`src/rtl/seg_scan_driver.sv`:
```
// seg_scan_driver: time-multiplexed 7-segment scan driver with PWM
// brightness, per-digit enable, decimal points and frame-synchronous blink.
// One digit slot lasts 16*DWELL_MUL clocks; every slot is always visited,
// so a frame is exactly NDIGITS slots long.
module seg_scan_driver #(
  parameter int NDIGITS      = 8,
  parameter int DWELL_MUL    = 1,
  parameter int BLINK_FRAMES = 64
) (
  input  logic                   clock,
  input  logic                   rst,
  input  logic [4*NDIGITS-1:0]   digit_val,
  input  logic [NDIGITS-1:0]     dot,
  input  logic [NDIGITS-1:0]     en,
  input  logic [NDIGITS-1:0]     blink,
  input  logic [3:0]             brightness,
  output logic [NDIGITS-1:0]     AN,
  output logic [7:0]             HEX,
  output logic                   frame_start
);

  localparam int DWELL = 16 * DWELL_MUL;
  localparam int CW    = $clog2(DWELL);
  localparam int SW    = (NDIGITS > 1) ? $clog2(NDIGITS) : 1;
  localparam int FW    = (BLINK_FRAMES > 1) ? $clog2(BLINK_FRAMES) : 1;

  localparam logic [CW-1:0] CNT_LAST  = CW'(DWELL - 1);
  localparam logic [SW-1:0] SEL_LAST  = SW'(NDIGITS - 1);
  localparam logic [FW-1:0] FCNT_LAST = FW'(BLINK_FRAMES - 1);
  localparam logic [CW-1:0] MUL_CW    = CW'(DWELL_MUL);

  logic [SW-1:0]      sel_q, sel_d;
  logic [CW-1:0]      cnt_q, cnt_d;
  logic [FW-1:0]      fcnt_q, fcnt_d;
  logic               blink_off_q, blink_off_d;
  logic [NDIGITS-1:0] an_q, an_d;
  logic [7:0]         hex_q, hex_d;
  logic               frame_start_q, frame_start_d;

  logic               slotEnd;
  logic               frameEnd;
  logic [CW-1:0]      phase;
  logic [3:0]         nibble;
  logic               lit;

  // Active-low segment patterns, bit order g..a.
  function automatic logic [6:0] decode(input logic [3:0] v);
    logic [6:0] seg;
    case (v)
      4'h0: seg = 7'b1000000;
      4'h1: seg = 7'b1111001;
      4'h2: seg = 7'b0100100;
      4'h3: seg = 7'b0110000;
      4'h4: seg = 7'b0011001;
      4'h5: seg = 7'b0010010;
      4'h6: seg = 7'b0000010;
      4'h7: seg = 7'b1111000;
      4'h8: seg = 7'b0000000;
      4'h9: seg = 7'b0010000;
      4'hA: seg = 7'b0001000;
      4'hB: seg = 7'b0000011;
      4'hC: seg = 7'b1000110;
      4'hD: seg = 7'b0100001;
      4'hE: seg = 7'b0000110;
      default: seg = 7'b0001110;
    endcase
    return seg;
  endfunction

  // Scan position: clock within slot, digit within frame, frame within blink half-period.
  always_comb begin
    cnt_d       = cnt_q + CW'(1);
    sel_d       = sel_q;
    fcnt_d      = fcnt_q;
    blink_off_d = blink_off_q;
    slotEnd     = (cnt_q == CNT_LAST);
    frameEnd    = slotEnd && (sel_q == SEL_LAST);
    if (slotEnd) begin
      cnt_d = '0;
      sel_d = (sel_q == SEL_LAST) ? '0 : sel_q + SW'(1);
    end
    if (frameEnd) begin
      if (fcnt_q == FCNT_LAST) begin
        fcnt_d      = '0;
        blink_off_d = ~blink_off_q;
      end else begin
        fcnt_d = fcnt_q + FW'(1);
      end
    end
  end

  // Output decision from the pre-edge scan state; the first clock of each slot stays dark to avoid ghosting.
  always_comb begin
    an_d          = '1;
    hex_d         = 8'hFF;
    phase         = cnt_q / MUL_CW;
    nibble        = digit_val[4*sel_q +: 4];
    lit           = (cnt_q != '0) && (phase <= CW'(brightness)) && en[sel_q] &&
                    !(blink[sel_q] && blink_off_q);
    frame_start_d = (sel_q == '0) && (cnt_q == '0);
    if (lit) begin
      an_d[sel_q] = 1'b0;
      hex_d       = {~dot[sel_q], decode(nibble)};
    end
  end

  // State and registered outputs; reset may land at any point in a slot.
  always_ff @(posedge clock) begin
    if (!rst) begin
      sel_q         <= '0;
      cnt_q         <= '0;
      fcnt_q        <= '0;
      blink_off_q   <= 1'b0;
      an_q          <= '1;
      hex_q         <= 8'hFF;
      frame_start_q <= 1'b0;
    end else begin
      sel_q         <= sel_d;
      cnt_q         <= cnt_d;
      fcnt_q        <= fcnt_d;
      blink_off_q   <= blink_off_d;
      an_q          <= an_d;
      hex_q         <= hex_d;
      frame_start_q <= frame_start_d;
    end
  end

  assign AN          = an_q;
  assign HEX         = hex_q;
  assign frame_start = frame_start_q;

endmodule

```
`config.mk`:
```
export PLATFORM = ihp-sg13g2
export DESIGN_NAME = seg_scan_driver
export DESIGN_NICKNAME = d
export VERILOG_FILES = /design/src/rtl/seg_scan_driver.sv
export SDC_FILE = /design/constraint.sdc
export NUM_CORES = 1
export LEC_CHECK = 0
export ABC_AREA = 1
export BUFFER_PORTS_ARGS = -buffer_cell sg13g2_buf_2
export CAP_MARGIN = 20
export CORE_MARGIN = 24
export CORE_UTILIZATION = 47
export CTS_BUF_LIST = sg13g2_buf_4
export DETAILED_ROUTE_END_ITERATION = 10
export HOLD_SLACK_MARGIN = 0.03
export PLACE_DENSITY_LB_ADDON = 0.15
export SLEW_MARGIN = 40
export SYNTH_ARGS = -nofsm -noshare
export SYNTH_HDL_FRONTEND = slang
export SYNTH_SLANG_ARGS = --single-unit
```
`constraint.sdc`:
```
create_clock -name clock -period 1.2 [get_ports clock]
set_input_delay 0.3 -clock clock [delete_from_list [all_inputs] [get_ports clock]]
set_output_delay 0.3 -clock clock [all_outputs]
set_load 0.01 [all_outputs]
```
# [After elaboration in Yosys (flattened, before gate mapping)]
# Memories as Yosys holds them, arrays and structs flattened. A register that Yosys moved wholly into a read port is not among the register bits.
# Index checks and enable logic that the tools add are counted.
[op_classes] mux=10 n_shift=1 n_eq_ne=3 n_bitwise=4 n_reduce_logical=15 addsub=3 n_lt_le_gt_ge=3
[op_table] operator="$shiftx 32x6->4" count=1
[op_table] operator="$bmux 1 s3" count=3
[op_table] operator="$not 8->8" count=1
[op_table] operator="$logic_and 1x1->1" count=7
[op_table] operator="$add 6x1->6 const B" count=1
[op_table] operator="$eq 6x6->1 const B" count=1
[op_table] operator="$mux 6" count=1
[op_table] operator="$add 4x1->4 const B" count=1
[op_table] operator="$eq 4x4->1 const B" count=1
[op_table] operator="$le 4x4->1" count=1
[op_table] operator="$logic_not 4->1" count=1
[op_table] operator="$lt 3x4->1 const B" count=1
[op_table] operator="$mux 1" count=4
[op_table] operator="$reduce_and 2->1" count=2
[op_table] operator="$reduce_bool 4->1" count=1
[op_table] operator="$add 3x1->3 const B" count=1
[op_table] operator="$demux 1 s3" count=1
[op_table] operator="$eq 3x3->1 const B" count=1
[op_table] operator="$ge 3x1->1 const B" count=1
[op_table] operator="$logic_not 3->1" count=1
[op_table] operator="$mux 3" count=1
[op_table] operator="$not 1->1" count=3
[op_table] operator="$logic_not 1->1" count=2
[op_table] operator="$reduce_or 2->1" count=1
[totals] output_inout_bits=17 reg_bits=31 inputBits=62 mem_bits_ro=112 memories=1 word_cells=47
[memory_table] memory="(name not given)" words=16 word_bits=7 read_ports=1 rd_clocked_by_memory_dff=1 write_ports=0 line="49" source="case (v)"

# [Longest topological paths before layout]
# Gate-level depths: netlist of run 1.
[depth] depth_word=7 depth_mapped=13 mapped_depth_nobuf=12

# [Worst setup path before layout of run 1]
# OpenSTA, ideal clock, no wires.
[synth_timing] path_type="register to register" startpoint="register sel_q[1]" endpoint="register an_q[1], in the netlist AN[1]" required_time_ps=1073 t_arrival_ps=1028 slack_ps=45 period_less_slack_ps=1155 path_stages_with_launch=13 path_buffers=3 setup_time_ps=127 path_cell_list="dfrbpq_1 buf_16 inv_4 nor2_2 buf_4 a22oi_1 nand2_1 nand2_1 nand2_1 nand2_2 nor2_2 buf_8 nand3_1"
[synth_via] elab_chain_len=6 elab_cells_between_ends=15 cone_classes="order compare (2); mux (6); bitwise (1); reduce/logical (6)"
[synth_rtl] element="start, declared" line="32" source="logic [SW-1:0] sel_q, sel_d;"
[synth_rtl] element="start signal, assigned" line="118" source="sel_q <= sel_d;"
[synth_rtl] element="parallel branches: the longest is 6 deep, another holds $lt 3x4->1"
[synth_rtl] element="end signal, assigned" line="122" source="an_q <= an_d;"
[synth_rtl] element="end, declared" line="36" source="logic [NDIGITS-1:0] an_q, an_d;"
# Several ways; the timed one is not identified. The select of a mux whose other input is x is not followed.
# A chain may end at the register's enable or synchronous reset.

# [Worst setup path after layout of run 1]
[layout_timing] startpoint="register sel_q[0]" endpoint="register hex_q[3], in the netlist HEX[3]"
[layout_via] elab_chain_len=7 elab_cells_between_ends=11 cone_classes="shift (1); mux (4); reduce/logical (6)"
[layout_rtl] element="$bmux 1 s3" line="99" source="!(blink[sel_q] && blink_off_q);"
[layout_rtl] element="$mux 1 (implied by the code)" line="99"
[layout_rtl] element="$logic_and 1x1->1" line="99"
[layout_rtl] element="$logic_not 1->1" line="99"
[layout_rtl] element="$logic_and 1x1->1" line="98" source="lit = (cnt_q != '0) && (phase <= CW'(brightness)) && en[sel_q] &&"
[layout_rtl] element="$reduce_and 2->1 (no line)"
[layout_rtl] element="$logic_not 1->1 (no line)"
[layout_rtl] element="end, declared" line="37" source="logic [7:0] hex_q, hex_d;"
# Several ways; a longest one is shown, not always the timed one. The select of a mux whose other input is x is not followed.

==> flow_results.org, run 1 <==
** Synth
- Number of warnings issued by yosys :: 1
- Share of the synthesized area in the top cell type :: 42.4%
- Summed instance area of the synthesized netlist :: 3590 um2
- Unique masters post-synth :: 29
- In the post-synthesis netlist, the biggest area contributors are sg13g2_dfrbpq_1 42%, sg13g2_nand2_1 10%, sg13g2_nand3_1 6.6%, sg13g2_nor2_1 4.9%, sg13g2_nor2b_1 4.0%.
- After technology mapping, the gate count stands at 257.
- The synthesized design contains 31 register bits.
- Dominant synthesized flop cell :: sg13g2_dfrbpq_1
- Most repeated cell in the gate-level netlist after synthesis :: sg13g2_nand2_1
- After synthesis, flip-flops and latches occupy 42.4% of the total area.
- Most frequent cells after synthesis :: 50 x sg13g2_nand2_1, 31 x sg13g2_dfrbpq_1, 26 x sg13g2_nand3_1
- A synthesized cell averages 14.0 um2.
- Cell accounting for the most synthesized area :: sg13g2_dfrbpq_1

** Hold path
- Worst hold path class :: flip-flop to flip-flop
- Along the worst hold path, the cell count comes to 1.
- The startpoint identified for the worst hold timing path is cnt_q[0].
- Hold worst-path end :: cnt_q[0]

** Pwr
- Sequential share of power :: 64.6%
- Total Power Consumption :: roughly 2.1 mW
- Peak supply drop :: 0.00339 V
- Net switching is 17.1% of the power.
- Power per unit of standard cell area :: 422 nW/um2
- Combinational share of power :: 10.5%
- Portion of total power attributed to the clock network :: 24.9%
- The analysis attributes to net switching a power of 0.361 mW.
- Summed over all cells, the static leakage comes to 171 nW.
- Internal :: 1.75 mW

** Placement
- Once placement finished, the instance area stood at 4630 um2.
- At the end of routability-driven placement, the weighted congestion stood at 0.592.
- In this run, placement finished with an instance count of 394.
- DP Wirelength :: between 7000 and 8000 um
- # port buffers :: 78

** Setup path
- Reg2reg end :: HEX[3]
- STA classifies the critical path endpoint as a flip-flop.
- Critical path start-end classification :: flip-flop to flip-flop
- In this run the worst path has a maximum fanout of 7.
- Reg2Reg Launch Point :: sel_q[0]
- Endpoint required time on the critical path :: approximately 1.3 ns
- The worst setup path is launched from a flip-flop.
- The number of cells on the worst reg-to-reg path is 10.
- For the worst setup path, the data arrival time is ~1.3 ns.
- The worst register-to-register path has a setup slack of -0.03 ns.

** STA
- For the final routed database, the setup TNS stands at -0.126 ns.
- Layout Skew :: 0.00615 ns
- Crit share post-route :: 103%
- Worst Max-Slew Pin Slew :: 0.181 ns
- Setup repair after global routing could not meet its margin everywhere.
- Subtracting the final worst setup slack from the clock period gives 1.23 ns.
- Setup violations remaining at the end of the flow were counted as 5.
- In this run the tightest slew margin relative to its limit is 92.8%.
- Once routing completed, OpenROAD measured the worst setup slack at -0.0303 ns.
- Max Freq :: 0.813 GHz
- Number of slew-limit violations in the final report :: 0
- The number of hold violations in the final report came to 0.
- Number of max-fanout violations in the final report :: 0

** Final layout
- Seq. cell area :: 1520 um2
- Synthesis-to-finish area growth :: 39.4%
- After the flow finishes, the layout carries non-filler instances totaling 416.
- Fraction of final layout cells with drive strength greater than 1 :: between 30% and 40%
- Fin util :: 69.2%
- Count of antenna diodes in the layout :: 0
- Layout Nets :: roughly 480
- Summing all non-filler instances in the final layout gives an area of 5000 um2.
- Counting the fill cells in the layout gives 369.
- The multi-input combinational cells in the finished layout cover a total of 1770 um2.

** Flow run
- Max-cap violations in this run came to 0.

** Outcome
- The flow ran to the end, but the final reports show violations.
- The final reports fail on negative setup slack.

** Floorplan
- In this run the horizontal extent of the chip is 135 um.
- The initial utilization of the core area, before any placement, comes to 49.6%.
- Top-Level Pins :: 79
- Measured along the y axis, the die boundary spans 135 um.
- The core region is 7220 um2.
- Tap cell count :: 0
- The die covers about 18000 um2.
- Cell row count :: 22

** Drt
- In this run, the number of DRC markers left after iteration 0 of detailed routing was 123.
- Once detail routing completed, the nets flagged for antenna violations numbered 0.
- In the routed design, unresolved DRC markers number 0.
- Dividing the detail-routed wire length by the instance count gives 21.6 um.
- Dividing the detail-routed via count by the number of cells gives 4.96.
- Final wirelength :: 8980 um
- The routed layout has 2063 vias.
- The first detailed-routing pass ran for 4 iterations.

** Clock tree
- After clock tree synthesis, the clock-pin slew on the worst setup and hold paths is 0.04 ns.
- Clock latency of the later-clocked register in the worst-skew pair :: 0.22 ns
- Number of levels in the clock H-tree :: 3
- Maximum count of clock buffers along a single path :: 2
- The cell sitting at the root of the clock tree is a sg13g2_buf_4.
- TritonCTS clock tree :: built
- CTS sink count :: 31
- Total CTS buffers :: 9

** GRT
- Entering global routing, the biggest net connects 9 pins.
- The via count of the first global-routing pass came to 2144.
- The total overflow left after global routing is 0.
- Initial antenna violation count :: 0
- The first global-routing pass estimated 13400 um of wire.
- Global routing used 6.68% of the available tracks.
[power groups by stage]
stage / clock network [mW] / registers [mW] / logic [mW]
global placement: 0 / 1.38 / 0.201
finish: 0.525 / 1.36 / 0.222
CTS: 0.541 / 1.36 / 0.212
detailed placement: 0 / 1.38 / 0.203
floorplan: 0 / 1.38 / 0.0930
global route: 0.584 / 1.36 / 0.245
[flip-flops by register name, summed over array words and instances (netlist names)]
name / flops
AN: 8
HEX: 8
fcnt_q: 6
cnt_q: 4
sel_q: 3
blink_off_q: 1
frame_start: 1
[metrics by stage]
step	hold slack, ns	setup slack (ns)
6_report	0.310	-0.0303
5_1_grt	0.325	-0.125
4_1_cts	0.311	-0.0188
3_5_place_dp	0.300	-0.129
3_3_place_gp	0.296	-0.0502
2_1_floorplan	0.269	0.0448
[final cells by class]
class,count,share of cell area (%)
clock buffers,9,2.61
clock inverters,1,0.109
inverters,27,3.41
multi-input cells,190,35.4
flip-flops and latches,31,30.5
tie cells,31,4.50
repair buffers,127,23.5
[cell families (layout without fill, tap and decap cells)]
family / after synthesis / count (layout) / synth area share [%]
and+or+nand+nor: 150 / 150 / 35.3
AOI/OAI and AO/OA: 39 / 39 / 11.2
buffers and inverters: 35 / 164 / 10.5
DFF: 31 / 31 / 42.4
other: 1 / 31 / 0.202
xor gates and xnor gates: 1 / 1 / 0.405
[worst max-delay path, cell delays in order (launching register included)]
cell and delay (ns):
sg13g2_dfrbpq_2 0.24, sg13g2_buf_2 0.10, sg13g2_nand2_2 0.11, sg13g2_o21ai_1 0.16, sg13g2_inv_1 0.08, sg13g2_nand2_2 0.05
sg13g2_nand2_2 0.08, sg13g2_nand2_2 0.07, sg13g2_nand2_2 0.07, sg13g2_nand3_1 0.07, sg13g2_nand3_1 0.08
[repair_timing]
action | 4_1_cts | 5_1_grt
pin swaps | 6 | 13
setup endpoints to repair | 20 | 20
setup buffers | 9 | 3
resized for setup | 13 | 20
hold buffers | 0 | 0
[cell usage in the layout, fill, tap and decap left out, types with 11 or more instances in the layout]
| master | synthesis | final |
|---|---|---|
| sg13g2_nand2_1 | 50 | 40 |
| sg13g2_nand2_2 | 6 | 16 |
| sg13g2_nor2b_1 | 16 | 14 |
| sg13g2_tiehi | 1 | 31 |
| sg13g2_nand3_1 | 26 | 26 |
| sg13g2_buf_1 | 0 | 31 |
| sg13g2_a21oi_1 | 12 | 12 |
| sg13g2_inv_1 | 22 | 21 |
| sg13g2_o21ai_1 | 11 | 11 |
| sg13g2_nor2_1 | 24 | 20 |
| sg13g2_dfrbpq_1 | 31 | 29 |
| sg13g2_buf_2 | 0 | 90 |
[routing by layer]
| metal | track usage, % | part of all wire, % | wire [um] | vias to the layer above |
|---|---|---|---|---|
| Metal1 | - | - | - | 1159 |
| Metal2 | 16.1 | 50 | 4500 | 862 |
| Metal4 | 0 | 3.2 | 290 | 2 |
| Metal5 | 0 | 0.056 | 5 | - |
| Metal3 | 11.2 | 47 | 4190 | 40 |
[worst max path at each step]
stage / start / endpoint / slack [ns] / cells past startpoint
floorplan: sel_q[1] / AN[1] / 0.04 / 12
global placement: sel_q[0] / HEX[3] / -0.05 / 11
detailed placement: sel_q[0] / HEX[3] / -0.13 / 11
CTS: sel_q[0] / AN[6] / -0.02 / 11
global route: sel_q[0] / HEX[2] / -0.13 / 11
finish: sel_q[0] / HEX[3] / -0.03 / 10
Note: power is estimated with default switching activity, not from simulation.
==> run 2: changes to the inputs <==
Settings changed: CAP_MARGIN 20 to unset, CORE_ASPECT_RATIO set to 1.2.
==> run 2 against run 1 <==
Against the previous run:
- global-route usage fell by 0.065 points
- worst setup slack improved by 0.015 ns
- die area rose by 0.19%
- highest routed layer is now Metal4
- worst hold slack got worse by 0.029 ns
- cell count rose by 0.48%
- final area rose by 0.18%
- critical path type unchanged
- the flow still finishes with violations (negative setup slack)
- clock power fell by 2%
- first-iteration DRC count rose by 20%
==> flow_results.org, run 2 (synthesis results as in run 1) <==
** Clock tree
- The clock insertion delay at the later pin of the skew report was 0.22 ns (about the same).
- TritonCTS built the clock tree.
- Number of levels in the clock H-tree :: 3 (unchanged)
- The sink count of the clock tree was 31 (unchanged).
- The cts-stage hold buffer count is 0 (unchanged).
- The clock-pin slew on the worst setup and hold paths was 0.04 ns (about the same).
- CTS placed an instance of sg13g2_buf_4 at the clock tree root.
- The number of buffers added by the clock tree synthesis step was 9 (unchanged).
- The number of buffers on the longest clock path was 2 (unchanged).

** Hold path
- The startpoint identified for the worst hold timing path is cnt_q[0].
- The path with the worst hold slack has its endpoint at cnt_q[0].
- Hold Path Stages :: 1 (unchanged)
- In this run the worst hold path is classified as flip-flop to flip-flop.

** GRT
- Wire length of the first global-routing pass :: 13000 um (-3.0%)
- The via count of the first global-routing pass was 2057 (-4.1%).
- The global routing usage on Metal4 is 0.0778% (+0.078 points).
- Most Crowded Layer GR :: Metal2
- The global routing Metal2 resource utilization is 17.0% (+0.88 points).
- Overall routing resource usage :: 6.62% (-0.065 points)
- Overall overflow remaining after global route :: 0 (unchanged)
- The initial antenna violation count is 0 (unchanged).
- The fraction of Metal3 tracks used by global routing came to 10.3% (-0.94 points).
- Pin count of the biggest net entering global routing :: 9 (unchanged)

** Setup path
- The startpoint identified for the worst register-to-register timing path is sel_q[0].
- The worst path arrival time was 1.31 ns (-0.02 ns).
- The worst-case reg-to-reg path depth came to 10 (unchanged).
- In this run the critical register-to-register path is captured at HEX[3].
- Endpoint class of the critical path :: flip-flop
- Flop2flop setup slack :: -0.02 ns (+0.02 ns)
- Endpoint required time on the critical path :: 1.30 ns (about the same)
- The critical path is of the flip-flop to flip-flop type.
- Crit path max fanout :: 7 (unchanged)
- The worst setup path is launched from a flip-flop.

** Drt
- Number of vias in the routed layout :: 2058 (-0.24%)
- Per-cell via count in the routed design :: 4.92 (-0.72%)
- Initial DRC Count :: 147 (+20%)
- Average wire per standard cell :: 21.2 um (-2.0%)
- The number of detailed-route iterations in the first pass came to 4 (unchanged).
- DRC violations left :: 0 (unchanged)
- Antenna-violating nets left :: 0 (unchanged)
- The detailed-route wire length was 8840 um (-1.5%).

** Floorplan
- The number of top-level design ports came to 79 (unchanged).
- The placeable core region is 7230 um2 (about the same).
- The overall die width was 128 um (-5.6%).
- The starting density of the core was 49.6% (about the same).
- The number of tap instances is 0 (unchanged).
- The die extent in y came to 144 um (+6.2%).
- The placement row count is 24 (+9.1%).
- Die ar. :: 18400 um2 (+0.19%)

** STA
- Setup Viol. Count Final :: 3 (-2)
- The number of hold violations in the final report came to 0 (unchanged).
- Layout Skew :: 0.00780 ns (+0.00165 ns)
- The final period demand of the worst path came to 1.22 ns (-0.0150 ns).
- Setup repair after global routing could not meet its margin everywhere.
- Worst Max-Slew Pin Slew :: 0.157 ns (-0.0242 ns)
- Final Worst Setup Slack :: -0.0153 ns (+0.0150 ns)
- The post-route clock period utilization was 101% (-1.3 points).
- Worst rel slew slack :: 93.7% (+0.96 points)
- The max-fanout violation count was 0 (unchanged).
- Max Freq :: 0.823 GHz (+1.2%)
- The max-slew violation count is 0 (unchanged).

** Final layout
- Fin util :: 69.3% (+0.091 points)
- Relative to the synthesized area, the layout overhead comes to 39.6%.
- Leaving out fill and tap cells, the most frequent cell in the layout is sg13g2_buf_2.
- Count of antenna diodes in the layout :: 0 (unchanged)
- The top cell types in the final layout, fill and taps aside, are 87 x sg13g2_buf_2, 37 x sg13g2_buf_1, 36 x sg13g2_nand2_1.
- Area of all placed cells without fillers :: 5010 um2 (+0.18%)
- Layout Nets :: 481 (+0.42%)
- The share of layout cells above drive strength 1 came to 35.9% (+0.068 points).

** Pwr
- Internal :: 1.75 mW (+0.20%)
- Portion of total power attributed to the clock network :: 24.3% (-0.6 points)
- The maximum VDD drop came to 0.00611 V (+80%).
- The switching fraction of total power came to 16.7% (-0.43 points).
- The relative contribution of combinational cells to total power was 10.7% (+0.2 points).
- Power per unit of standard cell area :: 420 nW/um2 (-0.49%)
- The switching power total came to 0.351 mW (-2.8%).
- Sequential share of power :: 64.9% (+0.3 points)
- The leakage dissipation came to 166 nW (-2.8%).

** Placement
- The cell area reported after detailed placement is 4610 um2 (-0.39%).
- The final estimated routing congestion in global placement was 0.523 (-12%).
- The number of I/O port buffers came to 78 (unchanged).
- DP Wirelength :: 7220 um (-2.1%)

** Flow run
- The number of max-capacitance violations reported is 0 (unchanged).

** Outcome
- Violations in the final reports :: negative setup slack
- Outcome :: finished with violations
## run 2: cell types whose count changed in the layout (fill, tap and decap cells not counted), sizes merged
cell / delta
buf: +2
## run 2: timing repair
item | CTS | global route
gates resized for setup | 7 | 30
pin swaps | 1 | 16
endpoints found under the setup margin | 16 | 17
setup buffers | 2 | 13
## run 2: worst max path at each step
stage | endpoint | cells after the start | from
2_1_floorplan | AN[1] | 12 | sel_q[1]
3_3_place_gp | HEX[3] | 11 | sel_q[0]
3_5_place_dp | HEX[3] | 11 | sel_q[0]
4_1_cts | HEX[3] | 11 | sel_q[0]
5_1_grt | HEX[3] | 10 | sel_q[0]
6_report | HEX[3] | 10 | sel_q[0]
## run 2: power by group through the flow
stage	Clock [mW]	Combinational [mW]	Sequential (mW)
final	0.512	0.226	1.37
after floorplan	0	0.0930	1.38
after global placement	0	0.200	1.38
after detailed placement	0	0.201	1.38
after global routing	0.576	0.250	1.37
after CTS	0.531	0.205	1.36
## run 2: metal layers
metal	share of wire [%]	routed length, um	vias up
Metal5	0	0	-
Metal4	2.0	173	0
Metal3	43	3780	30
Metal2	55	4890	861
Metal1	-	-	1167
## run 2: critical path, stage by stage, from the launching register on
cell and delay (ns):
sg13g2_dfrbpq_2 0.23, sg13g2_nor2_2 0.12, sg13g2_buf_2 0.12, sg13g2_nand2_1 0.06, sg13g2_nand2_1 0.07, sg13g2_nor3_2 0.05, sg13g2_nor2_2 0.11, sg13g2_inv_1 0.11
sg13g2_nand2_2 0.06, sg13g2_nand3_1 0.09, sg13g2_nand3_1 0.06
## run 2: metrics by stage
stage	TNS, ns	total power, mW	cells	hold WS, ns	setup slack, ns
6_report	-0.0236	2.10	418	0.281	-0.0153
3_5_place_dp	-0.510	1.58	394	0.299	-0.101
2_1_floorplan	0	1.47	287	0.269	0.0448
5_1_grt	-0.700	2.19	418	0.293	-0.105
3_3_place_gp	-0.232	1.58	394	0.293	-0.0617
4_1_cts	0	2.10	406	0.308	0.00635
## run 2: final cells by class
type                       count  area, um2
clock buffer                   9        131
clock inverter                 1       5.44
fill                         383       2220
inverter                      27        165
multi-input combinational    190       1780
sequential                    31       1530
tie                           31        225
timing repair buffer         129       1180
==> run 3: changes to the inputs <==
==> constraint.sdc (replaced) <==
create_clock -name clock -period 1.2 [get_ports clock]
set_input_delay 0.06 -clock clock [delete_from_list [all_inputs] [get_ports clock]]
set_output_delay 0.06 -clock clock [all_outputs]
set_load 0.01 [all_outputs]
==> run 3 against run 2 <==
Against the previous run:
- largest power group unchanged
- die area unchanged
- clock-buffer cell count unchanged
- core utilization increased by 0.63 points
- global-route usage decreased by 0.13 points
- the flow still finishes with violations (negative setup slack)
- worst hold slack got worse by 0.24 ns
- combinational power about the same
- final area increased by 0.91%
- fmax decreased by 1.1%
==> flow_results.org, run 3 (synthesis results as in run 1) <==
** GRT
- Pin count of the biggest net entering global routing :: 9 (unchanged)
- The global-route wire length before repair is 12800 um (-1.6%).
- Overall routing resource usage :: 6.49% (-0.13 points)
- Overall overflow remaining after global route :: 0 (unchanged)
- In this run the most used layer during global routing was Metal2.
- The via count of the first global-routing pass came to 2070 (+0.63%).
- Global routing Metal3 resource utilization :: 10.1% (-0.16 points)
- The global routing usage on Metal4 is 0% (-0.078 points).
- The global routing Metal2 resource utilization is 16.7% (-0.31 points).
- The initial antenna violation count was 0 (unchanged).

** Placement
- The final estimated routing congestion in global placement is 0.522 (-0.21%).
- The number of I/O port buffers was 78 (unchanged).
- DP Wirelength :: 7410 um (+2.7%)

** Clock tree
- The sink count of the clock tree was 31 (unchanged).
- Clock latency of the later-clocked register in the worst-skew pair :: 0.22 ns (about the same)
- Total CTS buffers :: 9 (unchanged)
- Maximum count of clock buffers along a single path :: 2 (unchanged)
- TritonCTS built the clock tree.
- Number of levels in the clock H-tree :: 3 (unchanged)
- Root buffer cell :: sg13g2_buf_4
- Clock transition at path regs :: 0.04 ns (about the same)

** Setup path
- Slowest stage cell on the critical path :: sg13g2_dfrbpq_2
- Crit path max fanout :: 7 (unchanged)
- Endpoint class of the critical path :: flip-flop
- Most frequent cell on the critical path :: sg13g2_nor2_2
- The worst endpoint required time is 1.29 ns (about the same).
- Critical path start-end classification :: flip-flop to flip-flop
- The startpoint identified for the worst register-to-register timing path is sel_q[0].
- The signal on the critical path passes through nor2_2, buf_2, nand2_2, nand2_2, nor3_2, nor2_2, buf_2, nor2_2, nor3_1, o21ai_1.
- The most critical setup path has its startpoint at sel_q[0].
- STA classifies the critical path startpoint as a flip-flop.
- The worst path arrival time is 1.32 ns (about the same).
- Highest cell delay on the worst timing path :: 0.23 ns (about the same)

** STA
- The sum of negative setup slack came to -0.0405 ns (-0.0169 ns).
- The final setup violation count was 2 (-1).
- Layout Skew :: 0.0113 ns (+0.00346 ns)
- The maximum clock rate was 0.814 GHz (-1.1%).
- Final Worst Setup Slack :: -0.0282 ns (-0.0129 ns)
- The number of hold violations in the final report is 0 (unchanged).
- The max-slew violation count came to 0 (unchanged).
- Unrepaired setup endpoints after global routing :: yes
- The hold slack was 0.0424 ns (-0.239 ns).
- The post-route clock period utilization was 102% (+1.1 points).
- The worst slew margin relative to its limit came to 92.9% (-0.80 points).
- Clock period minus final worst setup slack :: 1.23 ns (+0.0129 ns)
- The transition time at the pin with the least slew margin was 0.177 ns (+0.0200 ns).
- The max-fanout violation count came to 0 (unchanged).

** Drt
- The via count of the routed design was 2117 (+2.9%).
- The DRC marker count from the first detailed-route iteration came to 147 (unchanged).
- DRC violations left :: 0 (unchanged)
- The detailed-route wire length is 9140 um (+3.3%).
- Antenna-violating nets left :: 0 (unchanged)
- Per-cell via count in the routed design :: 5.08 (+3.1%)
- Average wire per standard cell :: 21.9 um (+3.5%)
- The number of detailed-route iterations in the first pass is 4 (unchanged).

** Final layout
- The area occupied by registers was 1530 um2 (unchanged).
- Count of antenna diodes in the layout :: 0 (unchanged)
- In the layout the commonest cells are 87 x sg13g2_buf_2, 35 x sg13g2_buf_1, 33 x sg13g2_nand2_1.
- Fraction of final layout cells with drive strength greater than 1 :: 38.4% (+2.5 points)
- Most frequent standard cell in the layout excluding fill and tap cells :: sg13g2_buf_2
- Compared with the post-synthesis result, the final layout area differs by 40.9%.
- The combined area of the multi-input logic cells came to 1810 um2 (+1.5%).
- Layout Nets :: 480 (-0.21%)
- Total of fill cells in the finished design :: 392 (+2.3%)

** Hold path
- Worst hold path class :: input port to flip-flop
- In this run the most critical hold path is launched from rst.

** Pwr
- The post-route total power is 2.11 mW (+0.50%).
- Static Leak :: 162 nW (-2.6%)
- The maximum VDD drop was 0.00801 V (+31%).
- Power per unit of standard cell area :: 419 nW/um2 (-0.40%)

** Outcome
- Outcome :: finished with violations
- Violations in the final reports :: negative setup slack

** Floorplan
- The placeable core region came to 7230 um2 (unchanged).
- The die area came to 18400 um2 (unchanged).
- The die extent in y is 144 um (unchanged).
- The number of top-level design ports is 79 (unchanged).
- Effective utilization at floorplan :: 49.6% (unchanged)
- The number of tap instances was 0 (unchanged).
- Cell row count :: 24 (unchanged)
- The overall die width is 128 um (unchanged).

** Flow run
- The number of max-capacitance violations reported came to 0 (unchanged).
-- run 3: worst paths after layout --
kind	depth (start not counted)	end	slack [ns]
min	3	fcnt_q[0]	0.04
max	10	HEX[2]	-0.03
max reg2reg	10	HEX[2]	-0.03
min reg2reg	1	cnt_q[0]	0.28
-- run 3: what timing repair did --
action	in CTS	in global routing
pin swaps	1	18
setup buffers	1	14
hold endpoints to repair	0	0
hold buffers	0	0
endpoints found under the setup margin	16	17
resized for setup	6	45
-- run 3: through the flow --
step	cells	utilization (%)	setup slack (ns)	instance area, um2
after global routing	417	69.9	-0.111	5050
after detailed placement	393	63.7	-0.0937	4610
after CTS	404	66.1	0.00803	4780
after global placement	393	63.7	-0.0574	4610
after floorplan	287	-	0.0448	3800
final	417	69.9	-0.0282	5050
-- run 3: layout make-up --
| cell class | count | area share (%) |
|---|---|---|
| sequential | 31 | 30.2 |
| tie | 31 | 4.45 |
| inverter | 27 | 3.45 |
| multi-input combinational | 190 | 35.7 |
| clock inverter | 1 | 0.108 |
| clock buffer | 9 | 2.59 |
| timing repair buffer | 128 | 23.5 |
-- run 3: per-layer routing --
layer | share of wire [%] | wire [um]
Metal5 | 0.19 | 17
Metal4 | 4.3 | 392
Metal3 | 42 | 3820
Metal2 | 54 | 4910
-- run 3: worst max-delay path, delay by kind of cell (launching register included) --
family                 cells  cell delay, ns
AND/OR/NAND/NOR            7            0.56
flip-flops                 1            0.23
AO/OA/AOI/OAI              1            0.07
buffers and inverters      2            0.25
-- run 3: power by group --
group          internal [mW]  switching, mW
combinational          0.119          0.108
sequential              1.36        0.00707
clock                  0.276          0.245
total                   1.75          0.361
